File: config.mk
export PLATFORM = ihp-sg13g2
export DESIGN_NAME = mux_rr_nto1
export DESIGN_NICKNAME = d
export VERILOG_FILES = /design/src/rtl/mux_rr_nto1.sv
export SDC_FILE = /design/constraint.sdc
export NUM_CORES = 1
export LEC_CHECK = 0
export CAP_MARGIN = 0
export CORE_UTILIZATION = 40
export CTS_CLUSTER_SIZE = 7
export DETAILED_ROUTE_END_ITERATION = 7
export DONT_BUFFER_PORTS = 1
export PLACE_DENSITY = 0.59
export SETUP_SLACK_MARGIN = 0.15
export SLEW_MARGIN = 40
export SYNTH_ARGS = -nofsm -noshare
export SYNTH_HDL_FRONTEND = slang
export SYNTH_SLANG_ARGS = --single-unit
File: constraint.sdc
create_clock -name clk -period 2 [get_ports clk]
set_input_delay 0.1 -clock clk [delete_from_list [all_inputs] [get_ports clk]]
set_output_delay 0.1 -clock clk [all_outputs]
set_load 0.1 [all_outputs]
File: src/rtl/mux_rr_nto1.sv
`default_nettype none
// ============================================================================
//  Module   : mux_rr_nto1
//  Purpose  : N-to-1 data multiplexer with per-channel input FIFOs,
//             round-robin or fixed-select arbitration and a registered
//             valid/ready output stage.
//  Revision : 1.0  initial release
// ============================================================================
module mux_rr_nto1 #(
    parameter int NUM_CH = 4,
    parameter int DATA_W = 8,
    parameter int DEPTH  = 4,
    parameter int SEL_W  = 2
) (
    input  logic                       clk,
    input  logic                       reset,
    input  logic [NUM_CH*DATA_W-1:0]   in_data,
    input  logic [NUM_CH-1:0]          in_valid,
    output logic [NUM_CH-1:0]          in_ready,
    input  logic                       rr_en,
    input  logic [SEL_W-1:0]           sel,
    output logic [DATA_W-1:0]          data_out,
    output logic                       valid_out,
    input  logic                       ready_out,
    output logic [SEL_W-1:0]           grant_ch,
    output logic [NUM_CH-1:0]          fifo_empty
);

    localparam int PTR_W = $clog2(DEPTH);
    localparam int CNT_W = PTR_W + 1;

    logic [NUM_CH-1:0] w_ready;
    logic [NUM_CH-1:0] w_empty;
    logic [DATA_W-1:0] w_head [NUM_CH];

    logic              w_load;
    logic              w_grant_vld;
    logic [SEL_W-1:0]  w_grant_idx;
    int                w_scan_idx;

    logic [DATA_W-1:0] r_data_out;
    logic              r_valid_out;
    logic [SEL_W-1:0]  r_grant_ch;
    logic [SEL_W-1:0]  r_last_grant;

    // The output register can take a new word when it is empty or being drained.
    assign w_load = !r_valid_out || ready_out;

    // ------------------------------------------------------------------
    // Per-channel FIFOs
    // ------------------------------------------------------------------
    for (genvar gi = 0; gi < NUM_CH; gi++) begin : g_ch
        logic [DATA_W-1:0] r_mem [DEPTH];
        logic [PTR_W-1:0]  r_wr_ptr;
        logic [PTR_W-1:0]  r_rd_ptr;
        logic [CNT_W-1:0]  r_count;
        logic              w_push;
        logic              w_pop;

        // Readiness depends only on occupancy, so a full FIFO refuses a push
        // even in the cycle it is being popped.
        assign w_ready[gi] = (r_count != CNT_W'(DEPTH));
        assign w_empty[gi] = (r_count == '0);
        assign w_head[gi]  = r_mem[r_rd_ptr];
        assign w_push      = in_valid[gi] && w_ready[gi];
        assign w_pop       = w_load && w_grant_vld && (w_grant_idx == SEL_W'(gi));

        // Storage array: contents need no reset, occupancy is tracked by the count.
        always_ff @(posedge clk) begin
            if (w_push) begin
                r_mem[r_wr_ptr] <= in_data[gi*DATA_W +: DATA_W];
            end
        end

        // Pointers wrap naturally since DEPTH is a power of two.
        always_ff @(posedge clk or posedge reset) begin
            if (reset) begin
                r_wr_ptr <= '0;
                r_rd_ptr <= '0;
                r_count  <= '0;
            end else begin
                if (w_push) begin
                    r_wr_ptr <= r_wr_ptr + 1'b1;
                end
                if (w_pop) begin
                    r_rd_ptr <= r_rd_ptr + 1'b1;
                end
                case ({w_push, w_pop})
                    2'b10:   r_count <= r_count + 1'b1;
                    2'b01:   r_count <= r_count - 1'b1;
                    default: r_count <= r_count;
                endcase
            end
        end
    end

    assign in_ready   = w_ready;
    assign fifo_empty = w_empty;

    // Arbitration: rotating scan after the last served channel, or a fixed pick.
    always_comb begin
        w_grant_vld = 1'b0;
        w_grant_idx = '0;
        w_scan_idx  = 0;
        if (rr_en) begin
            for (int k = 1; k <= NUM_CH; k++) begin
                w_scan_idx = (int'(r_last_grant) + k) % NUM_CH;
                if (!w_grant_vld && !w_empty[SEL_W'(w_scan_idx)]) begin
                    w_grant_vld = 1'b1;
                    w_grant_idx = SEL_W'(w_scan_idx);
                end
            end
        end else if (int'(sel) < NUM_CH) begin
            if (!w_empty[sel]) begin
                w_grant_vld = 1'b1;
                w_grant_idx = sel;
            end
        end
    end

    // Output stage: load the granted head, go idle, or hold while stalled.
    always_ff @(posedge clk or posedge reset) begin
        if (reset) begin
            r_data_out   <= '0;
            r_valid_out  <= 1'b0;
            r_grant_ch   <= '0;
            r_last_grant <= SEL_W'(NUM_CH - 1);
        end else if (w_load) begin
            if (w_grant_vld) begin
                r_data_out   <= w_head[w_grant_idx];
                r_valid_out  <= 1'b1;
                r_grant_ch   <= w_grant_idx;
                r_last_grant <= w_grant_idx;
            end else begin
                r_valid_out  <= 1'b0;
            end
        end
    end

    assign data_out  = r_data_out;
    assign valid_out = r_valid_out;
    assign grant_ch  = r_grant_ch;

endmodule
`default_nettype wire

==> results of run 1 <==
## cells by family after synthesis
logic type	after synthesis
and+or+nand+nor	86
DFF	169
buffers and inverters	75
other	1
muxes	180
xor gates and xnor gates	24
AOI/OAI and AO/OA	56
## report_power, final
part | switching [mW] | total [mW] | internal (mW)
clock network | 1.11 | 3.50 | 2.38
registers | 1.09 | 8.02 | 6.93
logic | 1.78 | 4.17 | 2.39
## synthesized netlist by cell type (2+ instances only)
cell type    n
a221oi_1    10
a21oi_2      2
mux4_1      33
buf_2        6
a21oi_1     20
inv_1       27
buf_1       25
o21ai_1     12
buf_4        8
nand3b_1     6
xnor2_1     17
dfrbpq_1   169
nor4_2       2
and4_1       2
nor3_1       8
and2_1       7
or2_1        4
a21o_1       4
nand2_1     19
nor4_1       2
mux2_1     147
nand2b_1     4
nand3_1      6
and3_1       4
nor2_1      13
nor3_2       2
a22oi_1      8
buf_8        7
nand4_1      2
xor2_1       7
## cell type report
type	instances	area, µm²
clock buffer	49	1500
clock inverter	9	49.0
fill	1936	18500
inverter	29	172
multi-input combinational	346	5720
sequential	169	8280
tie	128	929
timing repair buffer	84	978
## metal layers
metal	GRT usage	up-vias	routed length, µm
Metal5	0	-	0
Metal1	-	2608	-
Metal3	0.112	27	11900
Metal2	0.162	2302	13500
Metal4	0	0	153
## how the worst min path moves through the flow
stage / from / slack (ns) / endpoint
global placement: in_valid[2] / 0.22 / g_ch[2].r_count[1]$_DFFE_PP0P_
floorplan: in_valid[2] / 0.22 / g_ch[2].r_count[1]$_DFFE_PP0P_
global route: in_valid[1] / 0.05 / g_ch[1].r_count[1]$_DFFE_PP0P_
CTS: in_valid[1] / 0.03 / g_ch[1].r_count[1]$_DFFE_PP0P_
finish: in_valid[1] / 0.03 / g_ch[1].r_count[1]$_DFFE_PP0P_
detailed placement: in_data[9] / 0.23 / g_ch[1].r_mem[0][1]$_DFFE_PP_
## cell usage in the layout (no fill, tap or decap), types with 8 or more instances in the layout
cell / instances
tiehi: 128
inv_1: 36
nor2_1: 13
o21ai_1: 12
dfrbpq_1: 169
buf_16: 16
a21oi_1: 18
buf_8: 34
a221oi_1: 10
mux2_1: 147
mux4_1: 33
a22oi_1: 8
nand2_1: 17
xnor2_1: 17
dlygate4sd3_1: 38
buf_1: 41
nor3_1: 8
## repair_timing
action	in CTS	in global routing
endpoints found under the setup margin	0	17
endpoints found under the hold margin	139	0
hold buffers	38	0
setup buffers	0	5
gates resized for setup	0	2
## state kept, by name (all words and copies together), names as in the netlist
signal / flops
r_last_grant: 2
data_out: 8
g_ch.r_rd_ptr: 8
g_ch.r_wr_ptr: 8
g_ch.r_mem: 128
valid_out: 1
g_ch.r_count: 12
grant_ch: 2
## worst max-delay path: cells and delay by family (launching register included)
family | cells | cell delay (ns)
flops | 1 | 0.25
buf+inv | 2 | 0.18
simple gates | 3 | 0.61
mux | 1 | 0.20
compound gates | 3 | 0.37
==> impl_metrics.env, run 1 <==
export IMPL_status="finished, violations left"
export IMPL_violations="fanout limit"
export IMPL_netlist_area_um2=14700
export IMPL_worst_slew_pin_slew_ns=0.607
export IMPL_cts_sinks=169
export IMPL_final_area_um2=17600
export IMPL_grt_ovfl_total=0
export IMPL_fp_row_count=50
export IMPL_synth_compound_area_frac=0.0410
export IMPL_worstPathCellList="or3_2 -> inv_8 -> mux4_1 -> a221oi_1 -> and3_2 -> buf_1 -> and2_1 -> a221oi_1 -> a21oi_1"
export IMPL_synth_top_cell_by_area="dfrbpq_1"
export IMPL_die_y_um=227
export IMPL_finalSetupTns_ns=0
export IMPL_p_per_area_nw_per_um2=890
export IMPL_htree_num_levels=5
export IMPL_worstPathMaxFanout=8
export IMPL_r2r_start="g_ch[1].r_count[2]$_DFFE_PP0P_"
export IMPL_fin_nets=849
export IMPL_critPathCaptureType="register"
export IMPL_setup_ws_ns=0.266
export IMPL_rr_worst_depth=9
export IMPL_grt_start_max_net_pins=17
export IMPL_dp_hpwl_um=18600
export IMPL_cpMostUsedCell="a221oi_1"
export IMPL_min_period_over_period=0.867
export IMPL_setup_violations=0
export IMPL_max_slew_margin_rel=0.758
export IMPL_holdPathStages=4
export IMPL_synth_xor_xnor_area_share=0.0237
export IMPL_yosysWarningCount=1
export IMPL_critical_path_class="register to register"
export IMPL_die_w_um=227
export IMPL_drt_total_wl_um=25500
export IMPL_p_leak_nw=1290
export IMPL_nWellTaps=0
export IMPL_final_cell_count_no_fill=814
export IMPL_synth_flop_cell="dfrbpq_1"
export IMPL_gp_congestion=0.463
export IMPL_grt_antenna_before_repair=0
export IMPL_drt_iter0_markers=151
export IMPL_ir_worst_vdd_mv=12.5
export IMPL_synth_simple_area_share=0.0565
export IMPL_initial_core_util=0.407
export IMPL_cts_path_max_buffers=3
export IMPL_antenna_left=0
export IMPL_portBuffers=0
export IMPL_clk_pin_slew_ns=0.03
export IMPL_hold_viol_final=0
export IMPL_core_area_um2=36100
export IMPL_slew_viol_final=0
export IMPL_synth_cell_types=38
export IMPL_route_detailed_drc=0
export IMPL_fmax_ghz=0.577
export IMPL_grt_pass1_vias=5433
export IMPL_yosys_register_bits=169
export IMPL_fin_worst_skew_ns=0.0150
export IMPL_r2r_end="g_ch[1].r_count[1]$_DFFE_PP0P_"
export IMPL_dieArea_um2=51300
export IMPL_cp_endpoint="g_ch[1].r_count[1]$_DFFE_PP0P_"
export IMPL_dp_cells=713
export IMPL_maxCapViolations=0
export IMPL_num_antenna_cells=0
export IMPL_power_total_mw=15.7
export IMPL_layout_drive_gt1_share=0.0860
export IMPL_slowest_delay_ns=0.25
export IMPL_vias_per_cell=6.07
export IMPL_synth_top_area_share=0.564
export IMPL_reg2reg_slack_ns=0.27
export IMPL_numCtsBuffers=49
export IMPL_arrival_ns=1.98
export IMPL_start_kind="register"
export IMPL_via_count=4937
export IMPL_synth_area_mux_share=0.267
export IMPL_ys_seq_area_frac=0.564
export IMPL_syn_area_per_cell_um2=24.8
export IMPL_clockRootBuffer="buf_8"
export IMPL_syn_inst=591
export IMPL_utilization=0.488
export IMPL_synth_comb_area_leader="multiplexers"
export IMPL_timing_hold_ws_ns=0.0331
export IMPL_critical_path_slowest_cell="dfrbpq_1"
export IMPL_preCtsSetupSlack_ns=0.203
export IMPL_worstHoldPathType="input port to register"
export IMPL_drv_fanout=1
export IMPL_clk_latency_ns=0.38
export IMPL_io_pins=61
export IMPL_grt_pass1_wl_um=39300
export IMPL_grt_usage=0.0672
export IMPL_area_delta_synth_final_pct=20.1
export IMPL_crit_start="g_ch[1].r_count[2]$_DFFE_PP0P_"
export IMPL_place_area_um2=15400
export IMPL_post_drt_wl_per_cell_um=31.3
export IMPL_synth_area_leaders="dfrbpq_1 (56%), mux2_1 (18%), mux4_1 (8.6%)"
export IMPL_rsz0062_at_grt="false"
export IMPL_required_ns=2.25
export IMPL_drtPass1Iterations=4
export IMPL_period_needed_ns=1.73
export IMPL_tritoncts="built"
Power figures use the tool's default switching activity.
==> inputs of run 2 (changes only) <==
--- a/config.mk
+++ b/config.mk
@@ -10,6 +10,7 @@
 export CTS_CLUSTER_SIZE = 7
 export DETAILED_ROUTE_END_ITERATION = 7
 export DONT_BUFFER_PORTS = 1
+export MAX_ROUTING_LAYER = Metal4
 export PLACE_DENSITY = 0.59
 export SETUP_SLACK_MARGIN = 0.15
 export SLEW_MARGIN = 40
==> run 2 against run 1 <==
  * The flow still finishes with violations (fanout limit)
  * Die area unchanged
  * Sequential power hardly changed
  * Highest routed layer unchanged
  * Largest power group unchanged
  * Sequential cell count stayed put
  * Cell count unchanged
  * Clock-buffer cell count unchanged
  * Non-clock buffer count is the same
  * Sequential share of layout area about the same
  * Utilization is essentially flat
  * Clock power about the same
  * Largest cell class unchanged
==> impl_metrics.env, run 2 (synthesis gave the netlist of run 1 again) <==
export IMPL_status="finished, violations left"
export IMPL_violations="fanout limit"
export IMPL_worstHoldPathType="input port to register"
export IMPL_largest_reg_flops=128
export IMPL_num_antenna_cells=0
export IMPL_final_cell_mix="dfrbpq_1 (169), mux2_1 (147), tiehi (128)"
export IMPL_vias_per_cell=6.08
export IMPL_route_detailed_drc=0
export IMPL_portBuffers=0
export IMPL_final_fill_count=1937
export IMPL_drv_fanout=1
export IMPL_critPathCaptureType="register"
export IMPL_top_regs="g_ch.r_mem x128, g_ch.r_count x12"
export IMPL_nWellTaps=0
export IMPL_max_slew_margin_rel=0.758
export IMPL_layout_drive_gt1_share=0.0885
export IMPL_fmax_ghz=0.576
export IMPL_metal3_length_um=11800
export IMPL_metal2_length_um=13500
export IMPL_antenna_left=0
export IMPL_preCtsSetupSlack_ns=0.203
export IMPL_crit_start="g_ch[1].r_count[2]$_DFFE_PP0P_"
export IMPL_rsz0062_at_grt="false"
export IMPL_required_ns=2.22
export IMPL_core_area_um2=36100
export IMPL_io_pins=61
export IMPL_clockRootBuffer="buf_8"
export IMPL_swShare=0.253
export IMPL_maxCapViolations=0
export IMPL_arrival_ns=1.96
export IMPL_post_drt_wl_per_cell_um=31.2
export IMPL_period_needed_ns=1.74
export IMPL_grt_usage=0.0931
export IMPL_worst_slew_pin_slew_ns=0.606
export IMPL_clk_pin_slew_ns=0.03
export IMPL_start_kind="register"
export IMPL_power_total_mw=15.7
export IMPL_grt_antenna_before_repair=0
export IMPL_die_w_um=227
export IMPL_setup_ws_ns=0.264
export IMPL_worstPathMaxFanout=8
export IMPL_wl_metal4_um=135
export IMPL_cp_endpoint="g_ch[3].r_count[1]$_DFFE_PP0P_"
export IMPL_fin_worst_skew_ns=0.0104
export IMPL_die_y_um=227
export IMPL_cts_sinks=169
export IMPL_numCtsBuffers=49
export IMPL_dieArea_um2=51300
export IMPL_setup_violations=0
export IMPL_reg2reg_slack_ns=0.26
export IMPL_htree_num_levels=5
export IMPL_rr_worst_depth=7
export IMPL_fin_nets=849
export IMPL_combPwrFrac=0.265
export IMPL_critical_path_class="register to register"
export IMPL_drtPass1Iterations=4
export IMPL_gp_congestion=0.570
export IMPL_p_seq_frac=0.512
export IMPL_power_switching_mw=3.97
export IMPL_p_int_mw=11.7
export IMPL_drt_total_wl_um=25400
export IMPL_grt_start_max_net_pins=17
export IMPL_tritoncts="built"
export IMPL_r2r_end="g_ch[3].r_count[1]$_DFFE_PP0P_"
export IMPL_fp_row_count=50
export IMPL_clk_latency_ns=0.37
export IMPL_slew_viol_final=0
export IMPL_grt_ovfl_total=0
export IMPL_final_common_cell="dfrbpq_1"
export IMPL_drt_iter0_markers=157
export IMPL_cts_path_max_buffers=3
export IMPL_r2r_start="g_ch[1].r_count[2]$_DFFE_PP0P_"
export IMPL_dp_hpwl_um=18600
export IMPL_initial_core_util=0.407
export IMPL_hold_viol_final=0
export IMPL_area_delta_synth_final_pct=20.2
export IMPL_p_leak_nw=1290
export IMPL_grt_pass1_vias=5469
export IMPL_p_per_area_nw_per_um2=889
export IMPL_ir_worst_vdd_mv=12.5
export IMPL_finalSetupTns_ns=0
export IMPL_grt_pass1_wl_um=39300
export IMPL_min_period_over_period=0.868
export IMPL_via_count=4948
export IMPL_clkPwrFrac=0.223
export IMPL_top_register="g_ch.r_mem"
## run 2: changes by cell type in the layout (fill, tap and decap cells not counted)
cell	change
and2_1	-1
and2_2	+1
buf_1	-1
buf_2	+1
## run 2: metal layers
layer	vias to the layer above	track usage	part of all wire
Metal2	2298	0.163	0.53
Metal4	0	0	0.0053
Metal1	2609	-	-
Metal5	-	-	0
Metal3	41	0.111	0.46
## run 2: worst min-delay path by stage
stage | start | endpoint | slack [ns] | depth (start not counted)
after floorplan | in_valid[2] | g_ch[2].r_count[1]$_DFFE_PP0P_ | 0.22 | 2
after global placement | in_valid[2] | g_ch[2].r_count[1]$_DFFE_PP0P_ | 0.22 | 2
after detailed placement | in_data[9] | g_ch[1].r_mem[0][1]$_DFFE_PP_ | 0.23 | 1
after CTS | in_valid[1] | g_ch[1].r_count[1]$_DFFE_PP0P_ | 0.03 | 4
after global routing | in_valid[1] | g_ch[1].r_count[1]$_DFFE_PP0P_ | 0.06 | 4
final | in_valid[1] | g_ch[1].r_count[1]$_DFFE_PP0P_ | 0.04 | 4
## run 2: through the flow
step / area, µm² / hold slack [ns] / util / std cells
after global placement: 15400 / 0.224 / 0.427 / 713
after floorplan: 15700 / 0.221 / - / 718
after CTS: 17600 / 0.0255 / 0.487 / 809
final: 17600 / 0.0400 / 0.489 / 814
after global routing: 17600 / 0.0617 / 0.489 / 814
after detailed placement: 15400 / 0.231 / 0.427 / 713
## run 2: power by group through the flow
stage | Sequential, mW | Combinational (mW) | Clock [mW]
2_1_floorplan | 7.68 | 3.66 | 0
3_3_place_gp | 7.99 | 4.03 | 0
3_5_place_dp | 8.08 | 4.07 | 0
4_1_cts | 8.05 | 4.18 | 3.53
5_1_grt | 8.17 | 4.50 | 3.70
6_report | 8.02 | 4.16 | 3.50
## run 2: cell type report
type / count / area [µm²] / share of cell area
tie: 128 / 929 / 0.0527
timing repair buffer: 84 / 980 / 0.0555
clock buffer: 49 / 1500 / 0.0853
clock inverter: 9 / 49.0 / 0.00278
multi-input combinational: 346 / 5730 / 0.325
sequential: 169 / 8280 / 0.469
inverter: 29 / 172 / 0.00977
## run 2: timing repair
item	CTS	global route
hold buffers	38	0
endpoints found under the setup margin	0	15
endpoints found under the hold margin	139	0
setup buffers	0	5
gates resized for setup	0	3
## run 2: worst max-delay path, cell delays in order (launching register included)
cell and delay (ns):
dfrbpq_1 0.23, or3_2 0.28, a221oi_1 0.19, nor3_1 0.10, a221oi_1 0.26, and2_1 0.27, a21oi_1 0.10, a221oi_1 0.16
==> inputs of run 3 (changes only) <==
--- a/config.mk
+++ b/config.mk
@@ -5,6 +5,7 @@
 export SDC_FILE = /design/constraint.sdc
 export NUM_CORES = 1
 export LEC_CHECK = 0
+export ABC_AREA = 1
 export CAP_MARGIN = 0
 export CORE_UTILIZATION = 40
 export CTS_CLUSTER_SIZE = 7
==> run 3 against run 2 <==
  * The flow still finishes with violations (fanout limit)
  * Synthesized cell count increased by 64%
  * Clock skew decreased by 0.0032 ns
  * Register-to-register slack improved by 0.02 ns
  * Combinational power decreased by 7.9%
  * Global-route usage increased by 0.64 points
  * Utilization increased by 1.2 points
  * Fmax increased by 1.0%
  * First-iteration DRC count increased by 39%
  * Critical endpoint is now g_ch[1].r_count[2]$_DFFE_PP0P_
==> impl_metrics.env, run 3 <==
export IMPL_dieArea_um2=52200
export IMPL_p_per_area_nw_per_um2=829
export IMPL_p_leak_nw=1240
export IMPL_clk_pin_slew_ns=0.03
export IMPL_dp_hpwl_um=21200
export IMPL_drtPass1Iterations=4
export IMPL_io_pins=61
export IMPL_utilization=0.500
export IMPL_rsz0062_at_grt="true"
export IMPL_portBuffers=0
export IMPL_slew_viol_final=0
export IMPL_start_kind="register"
export IMPL_required_ns=2.25
export IMPL_violations="fanout limit"
export IMPL_clockRootBuffer="buf_8"
export IMPL_netlist_area_um2=15000
export IMPL_antenna_left=0
export IMPL_arrival_ns=1.97
export IMPL_gp_congestion=0.575
export IMPL_fin_worst_skew_ns=0.00725
export IMPL_setup_violations=0
export IMPL_final_cell_mix="nand2_1 (247), dfrbpq_1 (167), o21ai_1 (154)"
export IMPL_metal2_length_um=13900
export IMPL_vias_per_cell=5.57
export IMPL_wl_metal4_um=491
export IMPL_place_area_um2=16000
export IMPL_core_area_um2=36500
export IMPL_drv_fanout=1
export IMPL_numCtsBuffers=49
export IMPL_synth_top_cell_by_area="dfrbpq_1"
export IMPL_via_count=6796
export IMPL_worstHoldPathType="input port to register"
export IMPL_area_delta_synth_final_pct=21.9
export IMPL_initial_core_util=0.410
export IMPL_die_y_um=228
export IMPL_status="finished, violations left"
export IMPL_worst_slew_pin_slew_ns=0.497
export IMPL_power_total_mw=15.1
export IMPL_min_period_over_period=0.859
export IMPL_hold_viol_final=0
export IMPL_synth_cell_types=26
export IMPL_yosys_register_bits=169
export IMPL_cts_path_max_buffers=3
export IMPL_grt_pass1_wl_um=44000
export IMPL_finalSetupTns_ns=0
export IMPL_grt_start_max_net_pins=17
export IMPL_largest_reg_flops=128
export IMPL_ir_worst_vdd_mv=11.3
export IMPL_max_slew_margin_rel=0.802
export IMPL_ys_seq_area_frac=0.553
export IMPL_clk_latency_ns=0.37
export IMPL_drt_total_wl_um=27700
export IMPL_top_register="g_ch.r_mem"
export IMPL_num_antenna_cells=0
export IMPL_critPathCaptureType="register"
export IMPL_route_detailed_drc=0
export IMPL_worstPathMaxFanout=7
export IMPL_synth_most_common_cell="nand2_1"
export IMPL_fin_nets=1256
export IMPL_metal3_length_um=13300
export IMPL_synth_top_area_share=0.553
export IMPL_synth_flop_cell="dfrbpq_1"
export IMPL_critical_path_class="register to register"
export IMPL_grt_pass1_vias=7153
export IMPL_yosysWarningCount=1
export IMPL_final_area_um2=18200
export IMPL_drt_iter0_markers=218
export IMPL_grt_antenna_before_repair=0
export IMPL_period_needed_ns=1.72
export IMPL_syn_inst=969
export IMPL_layout_drive_gt1_share=0.0704
export IMPL_fmax_ghz=0.582
export IMPL_maxCapViolations=0
export IMPL_synth_area_leaders="dfrbpq_1 (55%), nand2_1 (12%), o21ai_1 (9.3%)"
export IMPL_tritoncts="built"
export IMPL_fp_row_count=50
export IMPL_cts_sinks=169
export IMPL_post_drt_wl_per_cell_um=22.7
export IMPL_synthTopCellsByCount="nand2_1 (250), dfrbpq_1 (169), o21ai_1 (154)"
export IMPL_grt_usage=0.0995
export IMPL_final_common_cell="nand2_1"
export IMPL_nWellTaps=0
export IMPL_syn_area_per_cell_um2=15.4
export IMPL_grt_ovfl_total=0
export IMPL_top_regs="g_ch.r_mem x128, g_ch.r_count x12"
export IMPL_die_w_um=228
export IMPL_htree_num_levels=5
==> run 3: stage by stage <==
step	worst slack (ns)	instances	hold WS, ns
floorplan	-0.00710	1096	0.252
global placement	0.221	1119	0.273
detailed placement	0.174	1119	0.273
CTS	0.162	1216	0.0782
global route	0.144	1221	0.132
finish	0.282	1221	0.129
==> run 3: final timing paths <==
path / start / endpoint / slack, ns / cells past startpoint
worst max-delay path: g_ch[1].r_count[0]$_DFFE_PP0P_ / g_ch[1].r_count[2]$_DFFE_PP0P_ / 0.28 / 13
worst min-delay path: rr_en / g_ch[3].r_rd_ptr[1]$_DFFE_PP0P_ / 0.13 / 5
worst max register to register: g_ch[1].r_count[0]$_DFFE_PP0P_ / g_ch[1].r_count[2]$_DFFE_PP0P_ / 0.28 / 13
worst min register to register: g_ch[3].r_wr_ptr[0]$_DFFE_PP0P_ / g_ch[3].r_wr_ptr[0]$_DFFE_PP0P_ / 0.28 / 1
max in group asynchronous: reset / grant_ch[1]$_DFFE_PP0P_ / 1.03 / 4
min in group asynchronous: reset / g_ch[1].r_wr_ptr[0]$_DFFE_PP0P_ / 0.40 / 2
==> run 3: cell type report <==
class / instances / area (µm²)
Clock buffer: 49 / 1500
Clock inverter: 9 / 49.0
Fill cell: 2132 / 18200
Inverter: 90 / 494
Multi-Input combinational cell: 659 / 5770
Sequential cell: 169 / 8280
Tie cell: 128 / 929
Timing Repair Buffer: 117 / 1200
==> run 3: repair_timing <==
action,4_1_cts,5_1_grt
setup buffers,0,5
resized for setup,0,6
hold endpoints to repair,145,0
hold buffers,39,0
endpoints found under the setup margin,0,23
==> run 3: cell families (layout without fill, tap and decap cells) <==
group / after synthesis / count (layout) / share of synthesized area
AO/OA/AOI/OAI: 269 / 269 / 0.170
other: 1 / 128 / 0.000485
buffers and inverters: 140 / 265 / 0.0620
flip-flops: 169 / 169 / 0.553
XOR/XNOR: 23 / 23 / 0.0223
AND/OR/NAND/NOR: 367 / 367 / 0.192
==> run 3: critical path: stages (launching register included) <==
cell and delay, ns:
dfrbpq_1 0.22, nor3_2 0.16, nand2_1 0.10, nand3_1 0.08
nand2_2 0.08, nor2_2 0.10, nand3_1 0.11, nand2_2 0.06
a21oi_2 0.11, nor2_2 0.20, nand2_2 0.18, nand3_1 0.07
nand2_1 0.07, xnor2_1 0.09
==> run 3: power by group <==
part,switching (mW),internal (mW),total (mW)
logic,2.50,1.33,3.83
clock network,1.11,2.38,3.50
registers,1.02,6.78,7.80
total,4.63,10.5,15.1
==> run 3: per-layer routing <==
metal / GRT usage / vias to the layer above / part of all wire
Metal1: - / 3682 / -
Metal2: 0.166 / 3040 / 0.50
Metal3: 0.126 / 74 / 0.48
Metal4: 0 / 0 / 0.018
Metal5: - / - / 0
